===== config.mk =====
export PLATFORM = ihp-sg13g2
export DESIGN_NAME = parallel_in_serial_out_piso_flat
export DESIGN_NICKNAME = d
export VERILOG_FILES = /design/src/rtl/parallel_in_serial_out_piso_pkg.sv /design/src/rtl/parallel_in_serial_out_piso_if.sv /design/src/rtl/parallel_in_serial_out_piso_bit_counter.sv /design/src/rtl/parallel_in_serial_out_piso.sv /design/src/flat_wrapper.sv
export SDC_FILE = /design/constraint.sdc
export NUM_CORES = 1
export LEC_CHECK = 0
export ABC_AREA = 1
export BUFFER_PORTS_ARGS = -buffer_cell sg13g2_buf_2
export CAP_MARGIN = 20
export CORE_MARGIN = 24
export CORE_UTILIZATION = 55
export DETAILED_ROUTE_END_ITERATION = 7
export PLACE_DENSITY = 0.8
export SLEW_MARGIN = 20
export SYNTH_ARGS = -nofsm -noshare
export SYNTH_HDL_FRONTEND = slang
export SYNTH_SLANG_ARGS = --single-unit

===== constraint.sdc =====
create_clock -name Clk_In -period 3 [get_ports Clk_In]
set_clock_uncertainty 0.15 [all_clocks]
set_input_delay 0.15 -clock Clk_In [delete_from_list [all_inputs] [get_ports Clk_In]]
set_output_delay 0.15 -clock Clk_In [all_outputs]
set_load 0.01 [all_outputs]

===== src/rtl/parallel_in_serial_out_piso_pkg.sv =====
// Shared types and helpers for the PISO transmitter: FSM state encoding and
// the bit-counter width derived from the word width.
package piso_pkg;

  typedef enum logic {
    PISO_IDLE  = 1'b0,
    PISO_SHIFT = 1'b1
  } piso_state_t;

  function automatic int piso_count_width(input int width);
    return $clog2(width);
  endfunction

endpackage


===== src/rtl/parallel_in_serial_out_piso_if.sv =====
// Load handshake, shift strobe and serial output bundle of the PISO transmitter.
// The master side offers words and strobes; the slave side is the transmitter.
interface parallel_in_serial_out_piso_if #(
  parameter int DATA_WIDTH = 16
);
  logic                  Enable_In;
  logic                  Load_Valid_In;
  logic                  Load_Ready_Out;
  logic [DATA_WIDTH-1:0] Parallel_Data_In;
  logic                  Shift_Data_Signal_In;
  logic                  Serial_Data_Out;
  logic                  Serial_Valid_Out;
  logic                  Busy_Out;
  logic                  Done_Out;

  modport master (
    output Enable_In, Load_Valid_In, Parallel_Data_In, Shift_Data_Signal_In,
    input  Load_Ready_Out, Serial_Data_Out, Serial_Valid_Out, Busy_Out, Done_Out
  );

  modport slave (
    input  Enable_In, Load_Valid_In, Parallel_Data_In, Shift_Data_Signal_In,
    output Load_Ready_Out, Serial_Data_Out, Serial_Valid_Out, Busy_Out, Done_Out
  );
endinterface


===== src/rtl/parallel_in_serial_out_piso_bit_counter.sv =====
// Down-counter tracking which bit of the word is on the line; load has
// priority over decrement and the zero flag marks the final bit.
module piso_bit_counter #(
  parameter int WIDTH = 4
) (
  input  logic             i_Clk,
  input  logic             i_Reset_N,
  input  logic             i_Load,
  input  logic [WIDTH-1:0] i_Load_Value,
  input  logic             i_Dec,
  output logic [WIDTH-1:0] o_Count,
  output logic             o_Zero
);
  logic [WIDTH-1:0] r_Bit_Count;

  always_ff @(posedge i_Clk or negedge i_Reset_N) begin
    if (!i_Reset_N) begin
      r_Bit_Count <= '0;
    end else if (i_Load) begin
      r_Bit_Count <= i_Load_Value;
    end else if (i_Dec) begin
      r_Bit_Count <= r_Bit_Count - WIDTH'(1);
    end
  end

  assign o_Count = r_Bit_Count;
  assign o_Zero  = (r_Bit_Count == '0);
endmodule


===== src/rtl/parallel_in_serial_out_piso.sv =====
// Parallel-in serial-out transmitter: valid/ready word load, one bit per shift strobe.
// Define PISO_LSB_FIRST_EN to transmit LSB first (default is MSB first).
module parallel_in_serial_out_piso
  import piso_pkg::*;
#(
  parameter int DATA_WIDTH = 16
) (
  input logic                     Clk_In,
  input logic                     Reset_N_In,
  parallel_in_serial_out_piso_if.slave bus
);
  localparam int CW = piso_count_width(DATA_WIDTH);

  piso_state_t           r_State;
  piso_state_t           w_Next_State;
  logic [DATA_WIDTH-1:0] r_Shift_Register;
  logic [DATA_WIDTH-1:0] w_Next_Shift_Register;
  logic                  r_Done;
  logic                  w_Next_Done;
  logic                  w_Load_Fire;
  logic                  w_Shift_Fire;
  logic                  w_Count_Load;
  logic                  w_Count_Dec;
  logic                  w_Count_Zero;
  logic [CW-1:0]         w_Count;
  logic                  w_Line_Bit;

  assign w_Load_Fire  = (r_State == PISO_IDLE)  && bus.Enable_In && bus.Load_Valid_In;
  assign w_Shift_Fire = (r_State == PISO_SHIFT) && bus.Enable_In && bus.Shift_Data_Signal_In;

  piso_bit_counter #(
    .WIDTH(CW)
  ) u_bit_counter (
    .i_Clk        (Clk_In),
    .i_Reset_N    (Reset_N_In),
    .i_Load       (w_Count_Load),
    .i_Load_Value (CW'(DATA_WIDTH - 1)),
    .i_Dec        (w_Count_Dec),
    .o_Count      (w_Count),
    .o_Zero       (w_Count_Zero)
  );

  always_comb begin
    w_Next_State          = r_State;
    w_Next_Shift_Register = r_Shift_Register;
    w_Next_Done           = 1'b0;
    w_Count_Load          = 1'b0;
    w_Count_Dec           = 1'b0;
    case (r_State)
      PISO_IDLE: begin
        if (w_Load_Fire) begin
          w_Next_State          = PISO_SHIFT;
          w_Next_Shift_Register = bus.Parallel_Data_In;
          w_Count_Load          = 1'b1;
        end
      end
      PISO_SHIFT: begin
        if (w_Shift_Fire) begin
          if (w_Count_Zero) begin
            // Last bit consumed: clearing here lets a new load land on the Done cycle.
            w_Next_State          = PISO_IDLE;
            w_Next_Shift_Register = '0;
            w_Next_Done           = 1'b1;
          end else begin
`ifdef PISO_LSB_FIRST_EN
            w_Next_Shift_Register = {1'b0, r_Shift_Register[DATA_WIDTH-1:1]};
`else
            w_Next_Shift_Register = {r_Shift_Register[DATA_WIDTH-2:0], 1'b0};
`endif
            w_Count_Dec           = 1'b1;
          end
        end
      end
      default: w_Next_State = PISO_IDLE;
    endcase
  end

  always_ff @(posedge Clk_In or negedge Reset_N_In) begin
    if (!Reset_N_In) begin
      r_State          <= PISO_IDLE;
      r_Shift_Register <= '0;
      r_Done           <= 1'b0;
    end else begin
      r_State          <= w_Next_State;
      r_Shift_Register <= w_Next_Shift_Register;
      r_Done           <= w_Next_Done;
    end
  end

`ifdef PISO_LSB_FIRST_EN
  assign w_Line_Bit = r_Shift_Register[0];
`else
  assign w_Line_Bit = r_Shift_Register[DATA_WIDTH-1];
`endif

  // Outputs depend only on state and enable, never on the load request.
  assign bus.Load_Ready_Out   = (r_State == PISO_IDLE)  && bus.Enable_In;
  assign bus.Serial_Valid_Out = (r_State == PISO_SHIFT) && bus.Enable_In;
  assign bus.Serial_Data_Out  = (r_State == PISO_SHIFT) && bus.Enable_In && w_Line_Bit;
  assign bus.Busy_Out         = (r_State == PISO_SHIFT);
  assign bus.Done_Out         = r_Done;

  logic w_Unused;
  assign w_Unused = ^w_Count;
endmodule


===== src/flat_wrapper.sv =====
// flat-port wrapper written by rule: the top's interface ports become plain ports
module parallel_in_serial_out_piso_flat import piso_pkg::*;
#(
  parameter int DATA_WIDTH = 16
)
  (Clk_In, Reset_N_In, bus_Enable_In, bus_Load_Valid_In, bus_Parallel_Data_In, bus_Shift_Data_Signal_In, bus_Load_Ready_Out, bus_Serial_Data_Out, bus_Serial_Valid_Out, bus_Busy_Out, bus_Done_Out);
  parallel_in_serial_out_piso_if #(.DATA_WIDTH(DATA_WIDTH)) bus_i ();
  input logic Clk_In;
  input logic Reset_N_In;
  input wire logic [$bits(bus_i.Enable_In)-1:0] bus_Enable_In;
  input wire logic [$bits(bus_i.Load_Valid_In)-1:0] bus_Load_Valid_In;
  input wire logic [$bits(bus_i.Parallel_Data_In)-1:0] bus_Parallel_Data_In;
  input wire logic [$bits(bus_i.Shift_Data_Signal_In)-1:0] bus_Shift_Data_Signal_In;
  output wire logic [$bits(bus_i.Load_Ready_Out)-1:0] bus_Load_Ready_Out;
  output wire logic [$bits(bus_i.Serial_Data_Out)-1:0] bus_Serial_Data_Out;
  output wire logic [$bits(bus_i.Serial_Valid_Out)-1:0] bus_Serial_Valid_Out;
  output wire logic [$bits(bus_i.Busy_Out)-1:0] bus_Busy_Out;
  output wire logic [$bits(bus_i.Done_Out)-1:0] bus_Done_Out;
  assign bus_i.Enable_In = bus_Enable_In;
  assign bus_i.Load_Valid_In = bus_Load_Valid_In;
  assign bus_i.Parallel_Data_In = bus_Parallel_Data_In;
  assign bus_i.Shift_Data_Signal_In = bus_Shift_Data_Signal_In;
  assign bus_Load_Ready_Out = bus_i.Load_Ready_Out;
  assign bus_Serial_Data_Out = bus_i.Serial_Data_Out;
  assign bus_Serial_Valid_Out = bus_i.Serial_Valid_Out;
  assign bus_Busy_Out = bus_i.Busy_Out;
  assign bus_Done_Out = bus_i.Done_Out;
  parallel_in_serial_out_piso #(.DATA_WIDTH(DATA_WIDTH)) u_core (.Clk_In(Clk_In), .Reset_N_In(Reset_N_In), .bus(bus_i));
endmodule

# Yosys cells after proc, flatten, opt, wreduce, memory -nomap -nowiden
# Index checks and enable logic that the tools add are counted.
[classes]
reduce_logical = 8
add_sub_neg = 1
muxes = 16
bitwise = 1
eq_ne = 2
[op_table]
columns = ["operator", "n"]
rows = [
  ["$mux W16", 3],
  ["$pmux W16 S2", 1],
  ["$mux W1", 9],
  ["$mux W4", 2],
  ["$logic_and A1 B1 Y1", 5],
  ["$logic_not A4 Y1", 1],
  ["$sub A4 B1 Y4 const B", 1],
  ["$ne A2 B1 Y1 const B", 1],
  ["$ne A2 B2 Y1 const B", 1],
  ["$pmux W1 S2", 1],
  ["$reduce_and A2 Y1", 1],
  ["$reduce_bool A2 Y1", 1],
  ["$not A1 Y1", 1],
]
[totals]
regBits = 22
word_cells = 32
output_inout_bits = 5
in_bits = 21

# Longest topological paths before layout
# Gate-level depths: netlist of run 1.
[logic_depth]
ltp_word = 6
mapped_depth = 7
depth_no_buf = 6

# Modules after synthesis
# From an unflattened synthesis of run 1, not the netlist that was laid out.
[unflattened]
hier_cells = 164
hier_area_um2 = 2347.8
[by_module_without_submodules]
columns = ["module", "cells_each", "area_per_inst_um2", "n_inst", "seq_area_each_um2"]
rows = [
  ["parallel_in_serial_out_piso", 136, 1928.7, 1, 881.8],
  ["piso_bit_counter", 28, 419.1, 1, 196.0],
]

# Worst setup path before layout of run 1
# Ideal clock, no wire load.
[synth_path]
path_type = "register to register"
startpoint = "reg u_core.r_State, in the netlist u_core.bus.Busy_Out"
endpoint = "reg u_core.r_Shift_Register[10]"
n_path_buf = 3
setup_time_ns = 0.121
path_stages_with_launch = 8
setup_slack_ns = 1.981
t_arrival_ns = 0.749
synth_period_minus_slack_ns = 1.019
path_cell_list = "dfrbpq_1 > buf_8 > nand3_1 > buf_8 > nand2_2 > buf_8 > nor2_2 > a21oi_2"
[synth_via]
elab_chain_len = 5
word_cells_on_any_way = 9
cone_classes = "eq/ne: 2; mux: 1; bitwise: 1; reduce/logical: 5"
[synth_rtl]
columns = ["item", "line", "source"]
rows = [
  ["from (decl)", "parallel_in_serial_out_piso.sv:14", "piso_state_t r_State;"],
  ["from (signal assigned)", "parallel_in_serial_out_piso.sv:84", "r_State <= w_Next_State;"],
  ["$not A1 Y1", "parallel_in_serial_out_piso.sv:28, parallel_in_serial_out_piso.sv:49", ""],
  ["$logic_and A1 B1 Y1 (2 in series)", "parallel_in_serial_out_piso.sv:28", "assign w_Load_Fire = (r_State == PISO_IDLE) && bus.Enable_In && bus.Load_Valid_In;"],
  ["$ne A2 B1 Y1 (no source line)", "-", ""],
  ["$reduce_and A2 Y1 (no source line)", "-", ""],
  ["to (signal assigned)", "parallel_in_serial_out_piso.sv:85", "r_Shift_Register <= w_Next_Shift_Register;"],
  ["to (decl)", "parallel_in_serial_out_piso.sv:16", "logic [DATA_WIDTH-1:0] r_Shift_Register;"],
]
# Parallel ways exist; a longest one is shown, timed or not.
# A chain may end at the register's enable or synchronous reset.

# Final worst setup path of run 1
[layout_path]
startpoint = "reg u_core.r_State, in the netlist u_core.bus.Busy_Out"
endpoint = "reg u_core.r_Shift_Register[7]"
# Same word-level chain as after synthesis.

==> results of run 1 <==
[layout make-up]
class                      count  area, sq um
inverter                       7         38.1
multi-input combinational    119         1100
sequential                    22         1080
fill                         200         1300
clock inverter                 2         10.9
timing repair buffer          43          376
clock buffer                   5         45.4
[power by group through the flow]
| stage | sequential, mW | combinational, mW | clock (mW) |
|---|---|---|---|
| 4_1_cts | 0.618 | 0.376 | 0.102 |
| 6_report | 0.617 | 0.377 | 0.0998 |
| 3_3_place_gp | 0.619 | 0.362 | 0 |
| 3_5_place_dp | 0.624 | 0.372 | 0 |
| 2_1_floorplan | 0.609 | 0.315 | 0 |
| 5_1_grt | 0.628 | 0.425 | 0.113 |
[repair_timing]
| action | 4_1_cts | 5_1_grt |
|---|---|---|
| hold buffers | 2 | 0 |
| hold endpoints to repair | 2 | 0 |
| setup buffers | 0 | 0 |
[cells by family (layout without fill, tap and decap cells)]
| logic type | Yosys count | count (layout) |
|---|---|---|
| buffers and inverters | 18 | 57 |
| XOR/XNOR | 1 | 1 |
| flip-flops | 22 | 22 |
| AND/OR/NAND/NOR | 84 | 84 |
| AO/OA/AOI/OAI | 34 | 34 |
[cell usage after synthesis]
| cell | number |
|---|---|
| dfrbpq_1 | 22 |
| nand2b_1 | 15 |
| nand2_2 | 2 |
| nor2_1 | 8 |
| nor2_2 | 11 |
| buf_8 | 3 |
| buf_4 | 1 |
| nor2b_1 | 17 |
| xor2_1 | 1 |
| buf_2 | 4 |
| nand3_1 | 6 |
| a21oi_2 | 9 |
| nand3b_1 | 1 |
| a21oi_1 | 22 |
| o21ai_1 | 3 |
| buf_1 | 3 |
| inv_1 | 7 |
| nand2_1 | 24 |
[through the flow]
step           instances  hold slack (ns)
2_1_floorplan        159           0.0970
3_3_place_gp         189            0.141
3_5_place_dp         189            0.147
4_1_cts              198          0.00976
5_1_grt              198           0.0249
6_report             198           0.0158
[flip-flops by register name (all words and copies together), names as in the netlist]
signal and count:
u_core.r_Shift_Register 16, u_core.u_bit_counter.o_Count 4, u_core.bus.Busy_Out 1, u_core.bus.Done_Out 1
[layer usage]
layer   vias up  routed length (um)  GRT usage
Metal5        -                  11          0
Metal4        4                 101          0
Metal3       34                1960     0.0788
Metal2      514                2240      0.124
Metal1      605                   -          -
[worst min-delay path: stages]
cell and delay (ns):
buf_2 0.06, nand2_2 0.06, o21ai_1 0.06
[worst paths after layout]
path                                              endpoint  slack (ns)
setup / recovery                u_core.r_Shift_Register[7]        1.63
hold / removal                         u_core.bus.Busy_Out        0.02
setup reg to reg                u_core.r_Shift_Register[7]        1.63
hold reg to reg                 u_core.r_Shift_Register[4]        0.17
max in group asynchronous  u_core.u_bit_counter.o_Count[3]        1.86
min in group asynchronous       u_core.r_Shift_Register[0]        0.34
==> metrics.csv, run 1 <==
stage,metric,value,unit
worst_setup_path,crit_path_frequent_cell,buf_1,
clock_tree,ctsHtreeMaxLevel,2,
clock_tree,post_cts_resized,0,
route,drtIter0Drc,81,
global_route,first_global_vias,1164,
global_route,grt_max_degree,9,
layout,utilization,0.671,
clock_tree,cts_tree,done,
logic_synthesis,synth_nets,180,
hold_path,whs_path_depth,3,
die,die_area,0.0129,sq mm
placed_design,port_buffers,25,
logic_synthesis,synth-simple-area-share,0.310,
global_route,antenna_found_initial,0,
status,status,"finished, final reports clean",
power,switchingPower,0.325,mW
sta,max_slew_margin,0.886,
clock_tree,clock_latency,0.20,ns
die,nWellTaps,0,
worst_setup_path,critPathTopFamily,buffers and inverters,
worst_setup_path,startpoint,u_core.bus.Busy_Out,
sta,tightest_slew,0.285,ns
power,p_leak,98.3,nW
placed_design,place_ws,1.67,ns
power,clkPwrFrac,0.091,
sta,finalSetupTns,0,ns
sta,min_period_over_period,0.458,
die,num_rows,16,
die,start_util,0.598,
logic_synthesis,synth_top_area_frac,0.456,
worst_setup_path,worstSetupEndpointType,flop,
sta,setup_violations,0,
layout,fin_area,0.00265,sq mm
hold_path,hp-class,input port to flop,
logic_synthesis,synth_comb_area_leader,simple AND/OR/NAND/NOR gates,
power,power.total,1.09,mW
die,die_w,114,um
die,top_level_ports,26,
route,dr_total_vias,1157,
worst_setup_path,r2r_start,u_core.bus.Busy_Out,
route,wl_per_cell,21.8,um
worst_setup_path,cp_max_fo,8,
sta,fmax,0.728,GHz
worst_setup_path,critPathKind,flop to flop,
logic_synthesis,netlist.top_cell.by_area,dfrbpq_1,
hold_path,hold_path_startpoint,bus_Load_Valid_In,
worst_setup_path,worstRegToRegCells,7,
layout,layout_common_cells,"buf_2 (30), nand2_1 (24), a21oi_1 (22), dfrbpq_1 (22), nor2b_1 (17)",
worst_setup_path,path_depth,7,
route,drc,0,
global_route,grt_usage,0.0494,
worst_setup_path,crit_path_start_kind,flop,
die,core,0.00395,sq mm
power,seq_power_share,0.564,
sta,drv_slew,0,
logic_synthesis,syn-instance-count,159,
clock_tree,cts-root-buf,buf_2,
sta,hold_viol_final,0,
worst_setup_path,crit_required,2.92,ns
clock_tree,numCtsBuffers,5,
power,peakVddDrop,2.52,mV
placed_design,placed_area,0.00256,sq mm
layout,drive_gt1_frac,0.263,
logic_synthesis,ys_seq_area_frac,0.456,
sta,period_needed,1.37,ns
logic_synthesis,synthTopCellsByArea,"dfrbpq_1 (46%), a21oi_1 (8.4%), nand2_1 (7.4%)",
power,combinationalPowerShare,0.345,
logic_synthesis,yosys_register_bits,22,
logic_synthesis,synthDistinctLibCells,18,
logic_synthesis,synth_mux_area_frac,0,
clock_tree,cts.sinks,22,
worst_setup_path,critPathBufInv,3,
route,viasPerCell,5.84,
power,p_sw_frac,0.297,
power,p_int,0.770,mW
layout,nNetsFinal,219,
layout,final_common_cell,buf_2,
route,routed_wl,4.32,mm
flow_run,max_cap_violations,0,
worst_setup_path,crit_chain,buf_1 -> nor2_2 -> nand2_2 -> buf_1 -> buf_1 -> a21oi_1 -> a21oi_1,
global_route,gr-total-overflow,0,
worst_setup_path,cp_slowest_stage_delay,0.26,ns
layout,antenna_cells,0,
layout,area_growth,12.2,%
logic_synthesis,synth_xor_area_frac,0.00614,
power,p_per_area,413,mW/mm^2
route,antenna_left,0,
sta,rsz0062_at_grt,false,
global_route,grt_pass1_wl,7.03,mm
placed_design,gp_congestion,0.509,
clock_tree,path_clk_slew,0.07,ns
logic_synthesis,ys.warnings.count,1,
logic_synthesis,synth_compound_area_frac,0.151,
die,die_h,114,um
worst_setup_path,arrival,1.30,ns
route,first_pass_iters,4,
placed_design,dp_hpwl,3.39,mm
logic_synthesis,avgSynthCellArea,14.9,sq um
logic_synthesis,syn_area,0.00236,sq mm
clock_tree,clockBufferDepth,2,
sta,worst_slack,1.63,ns
sta,drv_fanout,0,
worst_setup_path,critPathSlowestCell,dfrbpq_1,
Power figures use the tool's default switching activity.
==> run 2: changes to the inputs <==
==> constraint.sdc (replaced) <==
create_clock -name Clk_In -period 1.4 [get_ports Clk_In]
set_clock_uncertainty 0.15 [all_clocks]
set_input_delay 0.07 -clock Clk_In [delete_from_list [all_inputs] [get_ports Clk_In]]
set_output_delay 0.07 -clock Clk_In [all_outputs]
set_load 0.01 [all_outputs]
==> metrics.csv, run 2 (same netlist as run 1, synthesis figures left out) <==
stage,metric,value,unit
status,status,"finished, final reports clean",
worst_setup_path,rrSetupSlack,0.18,ns
route,viasPerCell,5.59,
clock_tree,cts_tree,done,
worst_setup_path,crit_chain,nand3_1 -> nand2_2 -> buf_2 -> nor2_1 -> a21oi_1,
clock_tree,ctsHoldBuffers,17,
worst_setup_path,cp_slowest_stage_delay,0.28,ns
route,routed_wl,4.65,mm
power,p_per_area,824,mW/mm^2
sta,drv_fanout,0,
placed_design,dp_hpwl,3.43,mm
die,num_rows,16,
sta,drv_slew,0,
flow_run,max_cap_violations,0,
layout,drive_gt1_frac,0.254,
die,die_area,0.0129,sq mm
worst_setup_path,crit_path_start_kind,flop,
sta,finalSetupTns,0,ns
layout,num-fill-cells,186,
clock_tree,ctsHtreeMaxLevel,2,
global_route,antenna_found_initial,0,
route,wl_metal3,2.01,mm
route,drc,0,
sta,min_period_over_period,0.869,
sta,worst_slack,0.183,ns
clock_tree,post_cts_resized,0,
worst_setup_path,critPathKind,flop to flop,
placed_design,port_buffers,25,
layout,final_common_cell,buf_2,
global_route,grt_max_degree,9,
die,core,0.00395,sq mm
route,dr_total_vias,1190,
sta,hold_viol_final,0,
layout,layout_common_cells,"buf_2 (32), nand2_1 (24), a21oi_1 (22), dfrbpq_1 (22)",
sta,tightest_slew,0.212,ns
layout,fin_cells,213,
global_route,grt_usage,0.0545,
route,drtIter0Drc,77,
sta,setup_violations,0,
power,power.total,2.39,mW
clock_tree,cts.sinks,22,
worst_setup_path,arrival,1.15,ns
clock_tree,clockBufferDepth,2,
clock_tree,numCtsBuffers,5,
placed_design,placed_area,0.00257,sq mm
route,routed.top_layer,Metal4,
placed_design,placed_cells,189,
layout,nNetsFinal,234,
clock_tree,path_clk_slew,0.07,ns
route,first_pass_iters,4,
clock_tree,cts-root-buf,buf_2,
layout,area_growth,22.7,%
placed_design,place_ws,0.204,ns
worst_setup_path,cp_max_fo,8,
worst_setup_path,worstSetupEndpointType,flop,
sta,rsz0062_at_grt,false,
global_route,first_global_vias,1249,
clock_tree,post_cts.repair.setup_buffers,0,
sta,max_slew_margin,0.915,
global_route,grt_pass1_wl,7.83,mm
layout,fin_area,0.00290,sq mm
sta,period_needed,1.22,ns
route,wl_metal2,2.57,mm
placed_design,gp_congestion,0.508,
worst_setup_path,critPathSlowestCell,dfrbpq_1,
sta,fmax,0.822,GHz
global_route,gr-total-overflow,0,
layout,largest_reg_flops,16,
sta,hold_ws,0.0383,ns
power,p_leak,86.6,nW
hold_path,hp-class,input port to flop,
worst_setup_path,critPathBufInv,1,
layout,antenna_cells,0,
die,top_level_ports,26,
layout,utilization,0.734,
route,antenna_left,0,
die,die_h,114,um
layout,largest_register,u_core.r_Shift_Register,
worst_setup_path,crit_required,1.33,ns
route,routed-wl-metal4,68,um
power,peakVddDrop,4.29,mV
clock_tree,clock_latency,0.20,ns
die,nWellTaps,0,
worst_setup_path,critPathTopFamily,simple AND/OR/NAND/NOR gates,
die,start_util,0.598,
route,wl_per_cell,21.8,um
die,die_w,114,um
==> run 2: final timing paths <==
check                      cells past startpoint                               to                        from
max                                            5       u_core.r_Shift_Register[7]         u_core.bus.Busy_Out
min                                            4  u_core.u_bit_counter.o_Count[0]    bus_Shift_Data_Signal_In
max reg2reg                                    5       u_core.r_Shift_Register[7]         u_core.bus.Busy_Out
min reg2reg                                    2       u_core.r_Shift_Register[4]  u_core.r_Shift_Register[4]
max in group asynchronous                      3  u_core.u_bit_counter.o_Count[2]                  Reset_N_In
min in group asynchronous                      2       u_core.r_Shift_Register[7]                  Reset_N_In
==> run 2: power by group <==
group | switching, mW | internal [mW]
logic | 0.448 | 0.395
registers | 0.122 | 1.20
clock network | 0.143 | 0.0761
==> run 2: layout make-up <==
type                       instances  area, sq um  area share
multi-input combinational        119         1100       0.380
sequential                        22         1080       0.372
inverter                           7         38.1      0.0131
clock buffer                       5         45.4      0.0156
clock inverter                     2         10.9     0.00375
timing repair buffer              58          624       0.215
==> run 2: layer usage <==
| layer | GRT usage | vias up |
|---|---|---|
| Metal2 | 0.140 | 544 |
| Metal1 | - | 631 |
| Metal4 | 0.00112 | 0 |
| Metal5 | 0 | - |
| Metal3 | 0.0837 | 15 |
==> run 2: worst register-to-register path: stages, from the launching register on <==
cell and delay (ns):
dfrbpq_1 0.28, nand3_1 0.21, nand2_2 0.17, buf_2 0.17
nor2_1 0.05, a21oi_1 0.06
==> run 3: changes to the inputs <==
--- a/config.mk
+++ b/config.mk
@@ -6,12 +6,13 @@
 export NUM_CORES = 1
 export LEC_CHECK = 0
 export ABC_AREA = 1
-export BUFFER_PORTS_ARGS = -buffer_cell sg13g2_buf_2
+export BUFFER_PORTS_ARGS = -buffer_cell sg13g2_buf_4
 export CAP_MARGIN = 20
 export CORE_MARGIN = 24
 export CORE_UTILIZATION = 55
 export DETAILED_ROUTE_END_ITERATION = 7
 export PLACE_DENSITY = 0.8
+export SETUP_SLACK_MARGIN = 0.2
 export SLEW_MARGIN = 20
 export SYNTH_ARGS = -nofsm -noshare
 export SYNTH_HDL_FRONTEND = slang
==> metrics.csv, run 3 (same netlist as run 1, synthesis figures left out) <==
stage,metric,value,unit
sta,max_slew_margin,0.905,
global_route,first_global_vias,1284,
sta,setup_violations,0,
sta,drv_fanout,0,
sta,min_period_over_period,0.831,
sta,hold_viol_final,0,
worst_setup_path,crit_required,1.33,ns
worst_setup_path,crit_path_start_kind,flop,
worst_setup_path,crit_chain,nor2_2 -> nand2_2 -> dlygate4sd3_1 -> o21ai_1,
clock_tree,clock_latency,0.21,ns
sta,tightest_slew,0.238,ns
die,nWellTaps,0,
die,die_w,114,um
route,wl_metal3,2.08,mm
global_route,antenna_found_initial,0,
clock_tree,path_clk_slew,0.07,ns
route,routed_wl,4.97,mm
worst_setup_path,worstRegToRegCells,4,
layout,largest_reg_flops,16,
layout,nNetsFinal,241,
placed_design,port_buffers,25,
worst_setup_path,r2r-end,u_core.bus.Busy_Out,
worst_setup_path,cp_slowest_stage_delay,0.42,ns
route,dr_total_vias,1239,
route,antenna_left,0,
layout,area_growth,31.8,%
route,drc,0,
die,start_util,0.598,
sta,period_needed,1.16,ns
layout,layout_common_cells,"buf_4 (26), nand2_1 (24), a21oi_1 (22)",
route,drtIter0Drc,140,
global_route,grt_usage,0.0575,
sta,fmax,0.859,GHz
worst_setup_path,worstSetupEndpointType,flop,
status,status,"finished, final reports clean",
clock_tree,cts-root-buf,buf_2,
power,p_leak,77.5,nW
sta,rsz0062_at_grt,false,
worst_setup_path,critPathTopFamily,buffers and inverters,
global_route,gr-total-overflow,0,
die,top_level_ports,26,
placed_design,gp_congestion,0.513,
clock_tree,numCtsBuffers,5,
sta,finalSetupTns,0,ns
clock_tree,cts.sinks,22,
route,wl_per_cell,22.6,um
worst_setup_path,critPathBufInv,1,
layout,num-fill-cells,178,
worst_setup_path,critPathSlowestCell,dlygate4sd3_1,
layout,regArea,0.00108,sq mm
hold_path,hp-class,input port to flop,
route,first_pass_iters,4,
worst_setup_path,arrival,1.09,ns
worst_setup_path,r2r_start,u_core.bus.Busy_Out,
layout,largest_register,u_core.r_Shift_Register,
power,peakVddDrop,7.05,mV
layout,drive_gt1_frac,0.255,
die,die_h,114,um
power,p_per_area,788,mW/mm^2
die,core,0.00395,sq mm
hold_path,hold_path_startpoint,bus_Shift_Data_Signal_In,
layout,antenna_cells,0,
layout,final_common_cell,buf_4,
global_route,grt_pass1_wl,7.96,mm
flow_run,max_cap_violations,0,
hold_path,whs_path_depth,4,
worst_setup_path,cp_max_fo,8,
layout,multi_input_area,0.00110,sq mm
worst_setup_path,critPathKind,flop to flop,
die,num_rows,16,
clock_tree,clockBufferDepth,2,
route,wl_metal2,2.67,mm
route,routed-wl-metal4,217,um
placed_design,dp_hpwl,3.62,mm
global_route,grt_max_degree,9,
route,viasPerCell,5.63,
sta,drv_slew,0,
die,die_area,0.0129,sq mm
hold_path,hold_end,u_core.u_bit_counter.o_Count[0],
clock_tree,cts_tree,done,
worst_setup_path,rrSetupSlack,0.24,ns
layout,utilization,0.789,
clock_tree,ctsHtreeMaxLevel,2,
[run 3: metrics by stage]
step / total power, mW / instance area [sq um] / worst slack [ns] / hold slack [ns] / cells
final: 2.45 / 3110 / 0.236 / 0.0407 / 220
after global routing: 2.61 / 3110 / 0.204 / 0.0570 / 220
after CTS: 2.44 / 3100 / 0.209 / 0.0416 / 219
after detailed placement: 2.19 / 2710 / 0.185 / 0.102 / 191
after global placement: 2.14 / 2710 / 0.275 / 0.0985 / 191
after floorplan: 1.98 / 2360 / 0.381 / 0.0170 / 159
[run 3: what timing repair did]
action	CTS	global route
setup buffers	2	1
resized for setup	0	2
hold endpoints to repair	23	0
hold buffers	19	0
pin swaps	1	1
setup endpoints to repair	15	15
[run 3: report_power, final]
part / total [mW] / internal (mW) / switching, mW
registers: 1.33 / 1.21 / 0.120
logic: 0.910 / 0.438 / 0.471
clock network: 0.216 / 0.0759 / 0.140
[run 3: tightest hold or removal path, delay by kind of cell]
| family | cells | cell delay (ns) |
|---|---|---|
| AND/OR/NAND/NOR | 3 | 0.24 |
| buffers and inverters | 1 | 0.06 |
[run 3: final cells by class]
type | count | share of cell area
Clock inverter | 2 | 0.00350
Multi-Input combinational cell | 119 | 0.354
Sequential cell | 22 | 0.347
Clock buffer | 5 | 0.0146
Timing Repair Buffer | 65 | 0.269
Inverter | 7 | 0.0122
[run 3: metal layers]
layer   share of wire  GRT usage  vias up
Metal5              0          0        -
Metal4          0.044    0.00187        0
Metal3           0.42     0.0828       44
Metal2           0.54      0.154      552
Metal1              -          -      643
[run 3: worst max-delay path by stage]
stage | endpoint | startpoint | slack, ns | cells after the start
floorplan | u_core.r_Shift_Register[10] | u_core.bus.Busy_Out | 0.38 | 7
global placement | u_core.r_Shift_Register[0] | u_core.bus.Busy_Out | 0.28 | 5
detailed placement | u_core.r_Shift_Register[11] | u_core.bus.Busy_Out | 0.19 | 5
CTS | u_core.bus.Busy_Out | u_core.bus.Busy_Out | 0.21 | 4
global route | u_core.bus.Busy_Out | u_core.bus.Busy_Out | 0.20 | 4
finish | u_core.bus.Busy_Out | u_core.bus.Busy_Out | 0.24 | 4
